<file path="config.mk">
export PLATFORM = ihp-sg13g2
export DESIGN_NAME = cfg_regmap_bank_flat
export DESIGN_NICKNAME = d
export VERILOG_FILES = /design/src/rtl/cfg_regmap_bank_if.sv /design/src/rtl/cfg_regmap_bank.sv /design/src/flat_wrapper.sv
export SDC_FILE = /design/constraint.sdc
export NUM_CORES = 1
export LEC_CHECK = 0
export BUFFER_PORTS_ARGS = -buffer_cell sg13g2_buf_4
export CORE_MARGIN = 20
export CORE_UTILIZATION = 53
export DETAILED_ROUTE_END_ITERATION = 8
export PLACE_DENSITY = 0.84
export SYNTH_ARGS = -nofsm -noshare
export SYNTH_HDL_FRONTEND = slang
export SYNTH_SLANG_ARGS = --single-unit
</file>
<file path="constraint.sdc">
create_clock -name clk -period 1.4 [get_ports clk]
set_clock_uncertainty 0.2 [all_clocks]
set_input_delay 0.07 -clock clk [delete_from_list [all_inputs] [get_ports clk]]
set_output_delay 0.07 -clock clk [all_outputs]
set_load 0.01 [all_outputs]
</file>
<file path="src/rtl/cfg_regmap_bank_if.sv">
// ---------------------------------------------------------------------------
// cfg_regmap_bank_if
// Bus bundle for the configuration register bank.
//   Write request : wr_cmd, wr_addr, wr_data, wr_keep      (master -> slave)
//   Write status  : wr_ready, wr_valid, wr_err             (slave -> master)
//   Read request  : rd_cmd, rd_addr                        (master -> slave)
//   Read response : rd_data, rd_valid, rd_err              (slave -> master)
// ---------------------------------------------------------------------------
interface cfg_regmap_bank_if #(
  parameter int DATA_W = 32,
  parameter int ADDR_W = 8
);
  logic              wr_cmd;
  logic [ADDR_W-1:0] wr_addr;
  logic [DATA_W-1:0] wr_data;
  logic [DATA_W-1:0] wr_keep;
  logic              wr_ready;
  logic              wr_valid;
  logic [1:0]        wr_err;
  logic              rd_cmd;
  logic [ADDR_W-1:0] rd_addr;
  logic [DATA_W-1:0] rd_data;
  logic              rd_valid;
  logic              rd_err;

  modport master (
    output wr_cmd, wr_addr, wr_data, wr_keep, rd_cmd, rd_addr,
    input  wr_ready, wr_valid, wr_err, rd_data, rd_valid, rd_err
  );

  modport slave (
    input  wr_cmd, wr_addr, wr_data, wr_keep, rd_cmd, rd_addr,
    output wr_ready, wr_valid, wr_err, rd_data, rd_valid, rd_err
  );
endinterface

</file>
<file path="src/rtl/cfg_regmap_bank.sv">
// ---------------------------------------------------------------------------
// cfg_regmap_bank
// Configuration register bank with masked writes, error reporting and
// optional shadow/commit double-buffering. Register 0 is a read-only
// VERSION register.
//
// Optional feature macro: CFG_REGMAP_SHADOW_EN
//   defined   : writes land in shadow registers, commit_strobe copies them
//               to the active set that drives cfg_regs.
//   undefined : writes land directly in the active set, commit_strobe is
//               ignored and commit_pending stays 0.
//
// Ports:
//   clk, rst_n      : clock (rising edge), asynchronous active-low reset
//   bus (slave)     : write/read bus, see cfg_regmap_bank_if
//   commit_strobe   : shadow -> active transfer request
//   commit_pending  : shadow contents differ from last commit
//   cfg_regs        : flattened active registers, reg i at [i*DATA_W +: DATA_W]
// ---------------------------------------------------------------------------
module cfg_regmap_bank #(
  parameter int                           DATA_W     = 32,
  parameter int                           ADDR_W     = 8,
  parameter int                           NUM_REGS   = 16,
  parameter logic [NUM_REGS*DATA_W-1:0]   RESET_VALS = '0,
  parameter logic [31:0]                  VERSION    = 32'h0001_0000
) (
  input  logic                         clk,
  input  logic                         rst_n,
  cfg_regmap_bank_if.slave             bus,
  input  logic                         commit_strobe,
  output logic                         commit_pending,
  output logic [NUM_REGS*DATA_W-1:0]   cfg_regs
);

  localparam int                IDX_W      = $clog2(NUM_REGS);
  localparam logic [ADDR_W:0]   NUM_REGS_L = (ADDR_W+1)'(NUM_REGS);
  localparam logic [DATA_W-1:0] VERSION_L  = DATA_W'(VERSION);

  localparam logic [1:0] ST_IDLE  = 2'd0;
  localparam logic [1:0] ST_CHECK = 2'd1;
  localparam logic [1:0] ST_RESP  = 2'd2;

  logic [1:0]        state_q, state_d;
  logic [ADDR_W-1:0] wr_addr_q;
  logic [DATA_W-1:0] wr_data_q;
  logic [DATA_W-1:0] wr_keep_q;
  logic              wr_ready_q;
  logic              wr_valid_q;
  logic [1:0]        wr_err_q;
  logic              rd_valid_q;
  logic              rd_err_q;
  logic [DATA_W-1:0] rd_data_q;

  // Registers written by the bus: shadow set with the feature, active set without.
  logic [DATA_W-1:0] shadow_q [NUM_REGS];

  logic [1:0]        wr_code_s;
  logic              wr_do_s;
  logic [IDX_W-1:0]  wr_idx_s;
  logic [DATA_W-1:0] wr_new_s;
  logic [IDX_W-1:0]  rd_idx_s;
  logic              rd_oor_s;
  logic [DATA_W-1:0] rd_val_s;

  assign wr_idx_s = wr_addr_q[IDX_W-1:0];
  assign rd_idx_s = bus.rd_addr[IDX_W-1:0];
  assign rd_oor_s = ({1'b0, bus.rd_addr} >= NUM_REGS_L);
  assign wr_new_s = (shadow_q[wr_idx_s] & ~wr_keep_q) | (wr_data_q & wr_keep_q);
  assign wr_do_s  = (state_q == ST_CHECK) && (wr_code_s == 2'b00);

  // Classify the latched write; range beats read-only beats empty mask.
  always_comb begin
    wr_code_s = 2'b00;
    if ({1'b0, wr_addr_q} >= NUM_REGS_L) begin
      wr_code_s = 2'b11;
    end else if (wr_addr_q == '0) begin
      wr_code_s = 2'b01;
    end else if (wr_keep_q == '0) begin
      wr_code_s = 2'b10;
    end else begin
      wr_code_s = 2'b00;
    end
  end

  // Write FSM next state: one accept cycle, then CHECK and RESP.
  always_comb begin
    state_d = state_q;
    case (state_q)
      ST_IDLE:  state_d = bus.wr_cmd ? ST_CHECK : ST_IDLE;
      ST_CHECK: state_d = ST_RESP;
      ST_RESP:  state_d = ST_IDLE;
      default:  state_d = ST_IDLE;
    endcase
  end

  // Write FSM state, request latch and registered response outputs.
  always_ff @(posedge clk or negedge rst_n) begin
    if (!rst_n) begin
      state_q    <= ST_IDLE;
      wr_ready_q <= 1'b1;
      wr_valid_q <= 1'b0;
      wr_err_q   <= 2'b00;
      wr_addr_q  <= '0;
      wr_data_q  <= '0;
      wr_keep_q  <= '0;
    end else begin
      state_q    <= state_d;
      wr_ready_q <= (state_d == ST_IDLE);
      // Response is registered on the CHECK edge so it is visible during RESP only.
      wr_valid_q <= wr_do_s;
      wr_err_q   <= (state_q == ST_CHECK) ? wr_code_s : 2'b00;
      if ((state_q == ST_IDLE) && bus.wr_cmd) begin
        wr_addr_q <= bus.wr_addr;
        wr_data_q <= bus.wr_data;
        wr_keep_q <= bus.wr_keep;
      end
    end
  end

  // Bus-writable register storage with masked update.
  always_ff @(posedge clk or negedge rst_n) begin
    if (!rst_n) begin
      for (int i = 0; i < NUM_REGS; i++) begin
        shadow_q[i] <= RESET_VALS[i*DATA_W +: DATA_W];
      end
    end else if (wr_do_s) begin
      shadow_q[wr_idx_s] <= wr_new_s;
    end
  end

  // Read data selection; register 0 always reports VERSION.
  always_comb begin
    rd_val_s = '0;
    if (rd_oor_s) begin
      rd_val_s = '0;
    end else if (bus.rd_addr == '0) begin
      rd_val_s = VERSION_L;
    end else begin
      rd_val_s = shadow_q[rd_idx_s];
    end
  end

  // Registered read response; sampling before the write edge yields pre-write data.
  always_ff @(posedge clk or negedge rst_n) begin
    if (!rst_n) begin
      rd_valid_q <= 1'b0;
      rd_err_q   <= 1'b0;
      rd_data_q  <= '0;
    end else begin
      rd_valid_q <= bus.rd_cmd;
      rd_err_q   <= bus.rd_cmd & rd_oor_s;
      rd_data_q  <= bus.rd_cmd ? rd_val_s : '0;
    end
  end

`ifdef CFG_REGMAP_SHADOW_EN
  logic [DATA_W-1:0] active_q [NUM_REGS];
  logic              commit_pending_q;

  // Active set takes the pre-edge shadow contents on a commit.
  always_ff @(posedge clk or negedge rst_n) begin
    if (!rst_n) begin
      for (int i = 0; i < NUM_REGS; i++) begin
        active_q[i] <= RESET_VALS[i*DATA_W +: DATA_W];
      end
    end else if (commit_strobe) begin
      for (int i = 0; i < NUM_REGS; i++) begin
        active_q[i] <= shadow_q[i];
      end
    end
  end

  // A write coinciding with a commit is not part of it, so pending wins.
  always_ff @(posedge clk or negedge rst_n) begin
    if (!rst_n) begin
      commit_pending_q <= 1'b0;
    end else if (wr_do_s) begin
      commit_pending_q <= 1'b1;
    end else if (commit_strobe) begin
      commit_pending_q <= 1'b0;
    end
  end

  assign commit_pending = commit_pending_q;
`else
  logic unused_commit_s;
  assign unused_commit_s = commit_strobe;
  assign commit_pending  = 1'b0;
`endif

  for (genvar gi = 0; gi < NUM_REGS; gi++) begin : g_cfg
    if (gi == 0) begin : g_ver
      assign cfg_regs[gi*DATA_W +: DATA_W] = VERSION_L;
    end else begin : g_reg
`ifdef CFG_REGMAP_SHADOW_EN
      assign cfg_regs[gi*DATA_W +: DATA_W] = active_q[gi];
`else
      assign cfg_regs[gi*DATA_W +: DATA_W] = shadow_q[gi];
`endif
    end
  end

  assign bus.wr_ready = wr_ready_q;
  assign bus.wr_valid = wr_valid_q;
  assign bus.wr_err   = wr_err_q;
  assign bus.rd_valid = rd_valid_q;
  assign bus.rd_err   = rd_err_q;
  assign bus.rd_data  = rd_data_q;

endmodule

</file>
<file path="src/flat_wrapper.sv">
// flat-port wrapper written by rule: the top's interface ports become plain ports
module cfg_regmap_bank_flat 
#(
  parameter int                           DATA_W     = 32,
  parameter int                           ADDR_W     = 8,
  parameter int                           NUM_REGS   = 16,
  parameter logic [NUM_REGS*DATA_W-1:0]   RESET_VALS = '0,
  parameter logic [31:0]                  VERSION    = 32'h0001_0000
)
  (clk, rst_n, commit_strobe, commit_pending, cfg_regs, bus_wr_cmd, bus_wr_addr, bus_wr_data, bus_wr_keep, bus_rd_cmd, bus_rd_addr, bus_wr_ready, bus_wr_valid, bus_wr_err, bus_rd_data, bus_rd_valid, bus_rd_err);
  cfg_regmap_bank_if #(.DATA_W(DATA_W), .ADDR_W(ADDR_W)) bus_i ();
  input  logic clk;
  input  logic rst_n;
  input  logic commit_strobe;
  output logic commit_pending;
  output logic [NUM_REGS*DATA_W-1:0] cfg_regs;
  input wire logic [$bits(bus_i.wr_cmd)-1:0] bus_wr_cmd;
  input wire logic [$bits(bus_i.wr_addr)-1:0] bus_wr_addr;
  input wire logic [$bits(bus_i.wr_data)-1:0] bus_wr_data;
  input wire logic [$bits(bus_i.wr_keep)-1:0] bus_wr_keep;
  input wire logic [$bits(bus_i.rd_cmd)-1:0] bus_rd_cmd;
  input wire logic [$bits(bus_i.rd_addr)-1:0] bus_rd_addr;
  output wire logic [$bits(bus_i.wr_ready)-1:0] bus_wr_ready;
  output wire logic [$bits(bus_i.wr_valid)-1:0] bus_wr_valid;
  output wire logic [$bits(bus_i.wr_err)-1:0] bus_wr_err;
  output wire logic [$bits(bus_i.rd_data)-1:0] bus_rd_data;
  output wire logic [$bits(bus_i.rd_valid)-1:0] bus_rd_valid;
  output wire logic [$bits(bus_i.rd_err)-1:0] bus_rd_err;
  assign bus_i.wr_cmd = bus_wr_cmd;
  assign bus_i.wr_addr = bus_wr_addr;
  assign bus_i.wr_data = bus_wr_data;
  assign bus_i.wr_keep = bus_wr_keep;
  assign bus_i.rd_cmd = bus_rd_cmd;
  assign bus_i.rd_addr = bus_rd_addr;
  assign bus_wr_ready = bus_i.wr_ready;
  assign bus_wr_valid = bus_i.wr_valid;
  assign bus_wr_err = bus_i.wr_err;
  assign bus_rd_data = bus_i.rd_data;
  assign bus_rd_valid = bus_i.rd_valid;
  assign bus_rd_err = bus_i.rd_err;
  cfg_regmap_bank #(.DATA_W(DATA_W), .ADDR_W(ADDR_W), .NUM_REGS(NUM_REGS), .RESET_VALS(RESET_VALS), .VERSION(VERSION)) u_core (.clk(clk), .rst_n(rst_n), .bus(bus_i), .commit_strobe(commit_strobe), .commit_pending(commit_pending), .cfg_regs(cfg_regs));
endmodule
</file>
==> impl_metrics.toml, run 1 <==
[floorplan]
taps = 0
start_util = 0.537
dieArea_um2 = 160000
rows = 94
die_h_um = 400
core_area_um2 = 128000
io_pins = 636
fp.dieW_um = 400

[setup_path]
worst-setup-path-type = "reg2reg"
critical_path.endpoint_type = "flop"
critPathLaunchType = "flop"
cp.required_ns = 1.37
crit_family = "buffers and inverters"
critPathBufInv = 5
max_stage_delay_ns = 0.28
worst_path_max_delay_cell = "o21ai_1"
path_cells = "buf_8 -> nor4_2 -> nand2b_2 -> buf_8 -> nor4_2 -> buf_2 -> buf_16 -> buf_8 -> nand3_1 -> o21ai_1"
worst_path_most_repeated_cell = "buf_8"
worstPathArrival_ns = 2.10
crit_fanout = 8

[hold_path]
hp-class = "in2reg"

[placed_design]
dp_slack_ns = -0.752
place_area_um2 = 82800
numPortBuffers = 601
dp_cells = 5008
gp_congestion = 0.604
hpwl_um = 187000

[synthesis]
yosysTopAreaCellShare = 0.423
synth_cells = 3598
synth.largest_area_cell = "dfrbpq_1"
netlist_area_um2 = 68600
yosysSeqAreaShare = 0.423
synth_warnings = 1
yosysUniqueCellTypes = 34
ys_ff_latch = 592
yosys-top-cells-area = "dfrbpq_1 42%, o21ai_1 13%, mux4_1 7.2%"
avgSynthCellArea_um2 = 19.1

[cts]
cts_max_level = 4
clkSinkCount = 592
cts_buffer_depth = 3
clock_latency_ns = 0.38
cts_root_buf = "buf_16"
clk_pin_slew_ns = 0.03
cts_tree = "done"
cts_inserted_buffers = 91

[pwr]
vdd_drop_max_uv = 18800
power_density_nw_per_um2 = 597
power.leakage_nw = 3150
finalPower_mw = 59.4

[drt]
vias = 47700
first_iter_violations = 8085
drtAntennaViolNets = 0
wirelength_um = 318000
routedWlPerCell_um = 58.6
drc = 0
drt_first_pass_iters = 6
viasPerCell = 8.80

[grt]
track_usage = 0.219
grt_overflow = 0
grt_pass1_vias = 40800
grt_max_degree = 17
grt_pass1_wl_um = 385000
antenna_found_initial = 0

[sta]
period_minus_slack_ns = 2.13
relSlewSlack = 0.848
rsz0062_at_grt = "yes"
setup_viol = 548
fmax_ghz = 0.471
drv_fanout = 1
maxSlewViolCount = 0
timing.final.crit_share = 1.52
final.setup.worst_slack_ns = -0.725
hold_violations = 0
hold_ws_ns = 0.0722
tightest_slew_ns = 0.381

[layout]
fillers = 3842
fin_area_um2 = 99400
area_growth_pct = 44.9
fin_cells = 5422
drive_above_1_share = 0.313
num-nets-final = 5503
diodes = 0

[run]
cap_violations = 0

[outcome]
violations = "max-fanout violations, negative setup slack"
outcome = "finished with violations"
[cells by family (layout without fill, tap and decap cells)]
kind of cell	Yosys count	after routing	synth area share
AO/OA/AOI/OAI	1161	1161	0.158
buffers and inverters	547	2340	0.152
flip-flops	592	592	0.423
multiplexers	371	371	0.136
other	2	33	0.000212
AND/OR/NAND/NOR	925	925	0.131
[metrics by stage]
stage / utilization / TNS (ns)
final: 0.778 / -254.05
after global routing: 0.778 / -314.51
after CTS: 0.728 / -157.61
after detailed placement: 0.649 / -256.30
after global placement: 0.648 / -245.32
after floorplan: - / -9.97
[synthesized netlist by cell type (all sizes together)]
cell       n
a221oi    57
nand3    502
a22oi      1
dfrbpq   592
nor2b    123
nor3      74
buf      543
nand4     16
or2        6
or4        2
inv        4
and2       2
tiehi      1
tielo      1
mux4     129
o21ai   1020
a21oi     83
mux2     242
nand2     34
nand2b    41
and3       1
nor2      41
nand3b    32
nor4      51
[path summary, 6_finish.rpt]
path | start | endpoint | slack [ns] | depth (start not counted)
setup / recovery | u_core.wr_addr_q[1] | u_core.cfg_regs[325] | -0.73 | 10
hold / removal | bus_wr_data[24] | u_core.wr_data_q[24] | 0.07 | 3
setup reg to reg | u_core.wr_addr_q[1] | u_core.cfg_regs[325] | -0.73 | 10
hold reg to reg | u_core.wr_data_q[20] | u_core.wr_data_q[20] | 0.12 | 1
max in group asynchronous | rst_n | u_core.wr_data_q[29] | 0.04 | 6
min in group asynchronous | rst_n | u_core.cfg_regs[491] | 0.32 | 3
[report_power, final]
part / switching [mW] / total (mW) / internal (mW)
registers: 1.26 / 26.6 / 25.4
clock network: 5.97 / 16.0 / 10.1
logic: 8.85 / 16.7 / 7.85
[worst register-to-register path, stage by stage (launching register included)]
cell      delay, ns
dfrbpq_2       0.23
buf_8          0.12
nor4_2         0.06
nand2b_2       0.20
buf_8          0.14
nor4_2         0.19
buf_2          0.16
buf_16         0.10
buf_8          0.09
nand3_1        0.15
o21ai_1        0.28
[per-layer routing]
| metal | GRT usage | up-vias | wire length [um] |
|---|---|---|---|
| Metal1 | - | 17500 | - |
| Metal2 | 0.491 | 21900 | 116000 |
| Metal3 | 0.314 | 7379 | 120000 |
| Metal4 | 0.0891 | 1041 | 73400 |
| Metal5 | 0.00729 | - | 8460 |
[state kept, by name, summed over array words and instances, names as in the netlist, 2 cells and up]
name,flops
u_core.bus.rd_data,32
u_core.bus.wr_err,2
u_core.cfg_regs,480
u_core.state_q,2
u_core.wr_addr_q,8
u_core.wr_data_q,32
u_core.wr_keep_q,32
[timing repair]
item                                    CTS  global route
resized for setup                       375           505
endpoints found under the hold margin   105             5
setup buffers                           114           172
endpoints found under the setup margin  492           532
hold buffers                             81             4
pin swaps                               157           398
[cells in the final DEF, fill, tap and decap left out, types with 78 or more instances in the layout]
cell,n
o21ai_1,1020
buf_4,728
buf_1,673
dfrbpq_1,583
nand3_1,502
buf_8,325
buf_16,313
mux2_1,241
buf_2,213
mux4_1,129
nor2b_1,111
dlygate4sd3_1,84
a21oi_1,78
[cell type report]
class / instances / area [um2] / share of cell area
Inverter: 4 / 21.8 / 0.000219
Sequential cell: 592 / 29000 / 0.292
Clock buffer: 97 / 4400 / 0.0443
Timing Repair Buffer: 2239 / 36200 / 0.364
Multi-Input combinational cell: 2457 / 29500 / 0.297
Tie cell: 33 / 240 / 0.00241
Note: power is estimated with default switching activity, not from simulation.
==> inputs of run 2 (changes only) <==
==> constraint.sdc (replaced) <==
create_clock -name clk -period 1.4 [get_ports clk]
set_clock_uncertainty 0.2 [all_clocks]
set_input_delay 0.07 -clock clk [delete_from_list [all_inputs] [get_ports clk]]
set_output_delay 0.07 -clock clk [all_outputs]
set_load 0.1 [all_outputs]
==> impl_metrics.toml, run 2 (same netlist as run 1, synthesis figures left out) <==
[outcome]
outcome = "finished with violations"
violations = "negative hold slack, max-fanout violations, negative setup slack"

[pwr]
power_density_nw_per_um2 = 635
finalPower_mw = 63.3
power.leakage_nw = 3170
vdd_drop_max_uv = 16200

[setup_path]
critical_path.endpoint_type = "flop"
crit_fanout = 8
crit_end = "u_core.cfg_regs[391]"
r2r_end = "u_core.cfg_regs[391]"
critPathLaunchType = "flop"
worstReg2RegStart = "u_core.wr_addr_q[2]"
cp.required_ns = 1.37
crit_start = "u_core.wr_addr_q[2]"
worst-setup-path-type = "reg2reg"
worstPathArrival_ns = 2.09
r2r_cells = 10
reg2reg_slack_ns = -0.72

[placed_design]
gp_congestion = 0.609
hpwl_um = 188000
dp_slack_ns = -0.512
place_area_um2 = 83700
dp_cells = 4965
numPortBuffers = 601

[sta]
tightest_slew_ns = 0.407
relSlewSlack = 0.838
hold_violations = 1
setup_viol = 573
period_minus_slack_ns = 2.12
fmax_ghz = 0.471
rsz0062_at_grt = "yes"
drv_fanout = 1
hold_ws_ns = -0.0186
timing.final.crit_share = 1.52
maxSlewViolCount = 0
final.setup.worst_slack_ns = -0.724
fin_tns_setup_ns = -260.67

[hold_path]
hp-class = "in2reg"
hold_depth = 5

[drt]
dr_wl_metal4_um = 74800
wl_metal3_um = 119000
routedWlPerCell_um = 59.7
wirelength_um = 321000
drt_first_pass_iters = 5
drc = 0
drtAntennaViolNets = 0
vias = 47900
first_iter_violations = 8171
viasPerCell = 8.92
route.layer.metal2.wl_um = 120000

[cts]
clock_latency_ns = 0.36
clk_pin_slew_ns = 0.03
cts_tree = "done"
cts_max_level = 4
clkSinkCount = 592
cts_inserted_buffers = 91
cts_hold_buf = 79
cts_buffer_depth = 3
cts_root_buf = "buf_16"

[grt]
grt_overflow = 0
track_usage = 0.229
antenna_found_initial = 0
grt_pass1_vias = 41800
grt_pass1_wl_um = 401000
grt_max_degree = 17

[floorplan]
rows = 94
taps = 0
io_pins = 636
die_h_um = 400
fp.dieW_um = 400
start_util = 0.537
dieArea_um2 = 160000
core_area_um2 = 128000

[layout]
fin_cells = 5374
drive_above_1_share = 0.353
num-nets-final = 5453
final_common_cell = "o21ai_1"
fin_area_um2 = 99600
fillers = 3772
area_growth_pct = 45.2
final_cell_mix = "1020 x o21ai_1, 725 x buf_4, 643 x buf_1"
largest_reg_flops = 480
finalCoreUtilization = 0.780

[run]
cap_violations = 0
==> run 2: changes by cell type in the layout (fill, tap and decap cells not counted), sizes merged <==
| cell | before | now |
|---|---|---|
| dlygate4sd3 | 84 | 79 |
| buf | 2252 | 2207 |
| antennanp | 0 | 2 |
==> run 2: layer usage <==
layer   GRT usage  share of wire  vias to the layer above
Metal5    0.00811          0.022                        -
Metal4     0.0990           0.23                      957
Metal3      0.316           0.37                     7493
Metal2      0.522           0.37                    22200
Metal1          -              -                    17300
==> run 2: area by class of cell <==
class / count / area (um2) / area share
Antenna cell: 2 / 10.9 / 0.000109
Clock buffer: 97 / 4400 / 0.0442
Inverter: 4 / 21.8 / 0.000218
Multi-Input combinational cell: 2457 / 29400 / 0.295
Sequential cell: 592 / 29400 / 0.295
Tie cell: 33 / 240 / 0.00240
Timing Repair Buffer: 2189 / 36100 / 0.363
==> run 2: worst min path at each step <==
stage | start | endpoint | slack (ns)
after floorplan | bus_rd_cmd | u_core.bus.rd_valid | -0.1
after global placement | bus_rd_cmd | u_core.bus.rd_valid | -0.03
after detailed placement | bus_rd_cmd | u_core.bus.rd_valid | -0.03
after CTS | bus_wr_cmd | u_core.state_q[0] | -0.13
after global routing | bus_wr_cmd | u_core.state_q[0] | -0.09
final | bus_wr_cmd | u_core.state_q[0] | -0.02
==> run 2: power by group <==
part / internal (mW) / switching, mW / total, mW
sequential: 25.5 / 1.41 / 26.9
clock: 10.1 / 6.01 / 16.1
combinational: 7.52 / 12.8 / 20.3
==> run 2: critical path, stage by stage (launching register included) <==
cell and delay [ns]:
dfrbpq_2 0.27, buf_2 0.13, buf_8 0.09, nand2b_1 0.13
buf_4 0.17, buf_1 0.16, nor2_1 0.12, nor3_1 0.21
nor3_2 0.12, buf_8 0.12, o21ai_1 0.22
==> run 2: timing repair <==
action	in CTS	in global routing
resized for setup	566	187
pin swaps	461	262
endpoints found under the setup margin	514	565
setup buffers	151	113
hold endpoints to repair	117	3
==> inputs of run 3 (changes only) <==
Settings changed: CORE_UTILIZATION 53 to 63, PLACE_DENSITY 0.84 to 0.94.
Clock period 1.4 ns to 2.76 ns, I/O delays scaled along.
==> impl_metrics.toml, run 3 (same netlist as run 1, synthesis figures left out) <==
[cts]
cts_max_level = 4
cts_root_buf = "buf_16"
cts_setup_buffers = 0
cts_tree = "done"
cts_inserted_buffers = 91
clk_pin_slew_ns = 0.03
clock_latency_ns = 0.35
cts_hold_buf = 80
cts_buffer_depth = 3
clkSinkCount = 592
cts_resized = 0

[sta]
maxSlewViolCount = 0
period_minus_slack_ns = 2.68
tightest_slew_ns = 0.846
drv_fanout = 1
hold_ws_ns = 0.0858
hold_violations = 0
fmax_ghz = 0.373
setup_viol = 0
final.setup.worst_slack_ns = 0.0799
relSlewSlack = 0.663
rsz0062_at_grt = "no"
fin_tns_setup_ns = 0
timing.final.crit_share = 0.971

[drt]
vias = 39500
dr_wl_metal4_um = 44700
viasPerCell = 8.55
routedWlPerCell_um = 51.2
wirelength_um = 236000
routed.top_layer = "Metal5"
drt_first_pass_iters = 5
drtAntennaViolNets = 0
wl_metal3_um = 97100
first_iter_violations = 5590
drc = 0
route.layer.metal2.wl_um = 90600

[setup_path]
r2r_cells = 10
crit_fanout = 8
cp.required_ns = 2.74
critPathLaunchType = "flop"
worstPathArrival_ns = 2.66
critical_path.endpoint_type = "flop"
worst-setup-path-type = "reg2reg"

[layout]
final_cell_mix = "1020 x o21ai_1, 651 x buf_1, 619 x buf_4"
finalCoreUtilization = 0.734
fin_area_um2 = 78700
fin_cells = 4616
largest_reg_flops = 480
area_growth_pct = 14.7
final_common_cell = "o21ai_1"
regArea_um2 = 29000
multi_input_area_um2 = 29200
diodes = 0
drive_above_1_share = 0.184
num-nets-final = 4697
fillers = 3887

[placed_design]
place_area_um2 = 73000
numPortBuffers = 601
hpwl_um = 171000
dp_cells = 4439
gp_congestion = 0.613
dp_slack_ns = 0.283

[pwr]
finalPower_mw = 29.3
power.leakage_nw = 2560
power_density_nw_per_um2 = 372
vdd_drop_max_uv = 6230

[grt]
track_usage = 0.215
grt_pass1_wl_um = 329000
antenna_found_initial = 0
grt_pass1_vias = 36000
grt_overflow = 0
grt_max_degree = 17

[run]
cap_violations = 0

[floorplan]
die_h_um = 370
dieArea_um2 = 137000
fp.dieW_um = 370
rows = 86
taps = 0
start_util = 0.640
core_area_um2 = 107000
io_pins = 636

[outcome]
outcome = "finished with violations"
violations = "max-fanout violations"

[hold_path]
hp-class = "in2reg"
hold_depth = 2
-- run 3: metal layers --
layer | global-route usage | up-vias
Metal1 | - | 15800
Metal2 | 0.483 | 18100
Metal3 | 0.318 | 5123
Metal4 | 0.0799 | 459
Metal5 | 0.00501 | -
-- run 3: path summary, 6_finish.rpt --
kind	from	endpoint	slack, ns
max	u_core.wr_addr_q[1]	u_core.cfg_regs[323]	0.08
min	bus_rd_cmd	u_core.bus.rd_valid	0.09
max reg2reg	u_core.wr_addr_q[1]	u_core.cfg_regs[323]	0.08
min reg2reg	u_core.wr_data_q[8]	u_core.wr_data_q[8]	0.12
max in group asynchronous	rst_n	u_core.cfg_regs[460]	1.07
min in group asynchronous	rst_n	u_core.wr_data_q[21]	0.43
-- run 3: area by class of cell --
type / instances / area share
timing repair buffer: 1433 / 0.202
tie: 33 / 0.00304
multi-input combinational: 2457 / 0.371
sequential: 592 / 0.369
inverter: 4 / 0.000277
clock buffer: 97 / 0.0559
-- run 3: critical path: stages, from the launching register on --
cell and delay (ns):
dfrbpq_1 0.35, buf_8 0.16, buf_2 0.15, buf_2 0.14
buf_1 0.20, mux2_1 0.22, nand3b_1 0.07, o21ai_1 0.11
nor4_2 0.40, buf_1 0.32, o21ai_1 0.20
-- run 3: power breakdown --
group	internal (mW)	switching, mW
Clock	5.10	2.73
Combinational	2.46	5.17
Sequential	12.9	0.923
Total	20.4	8.83
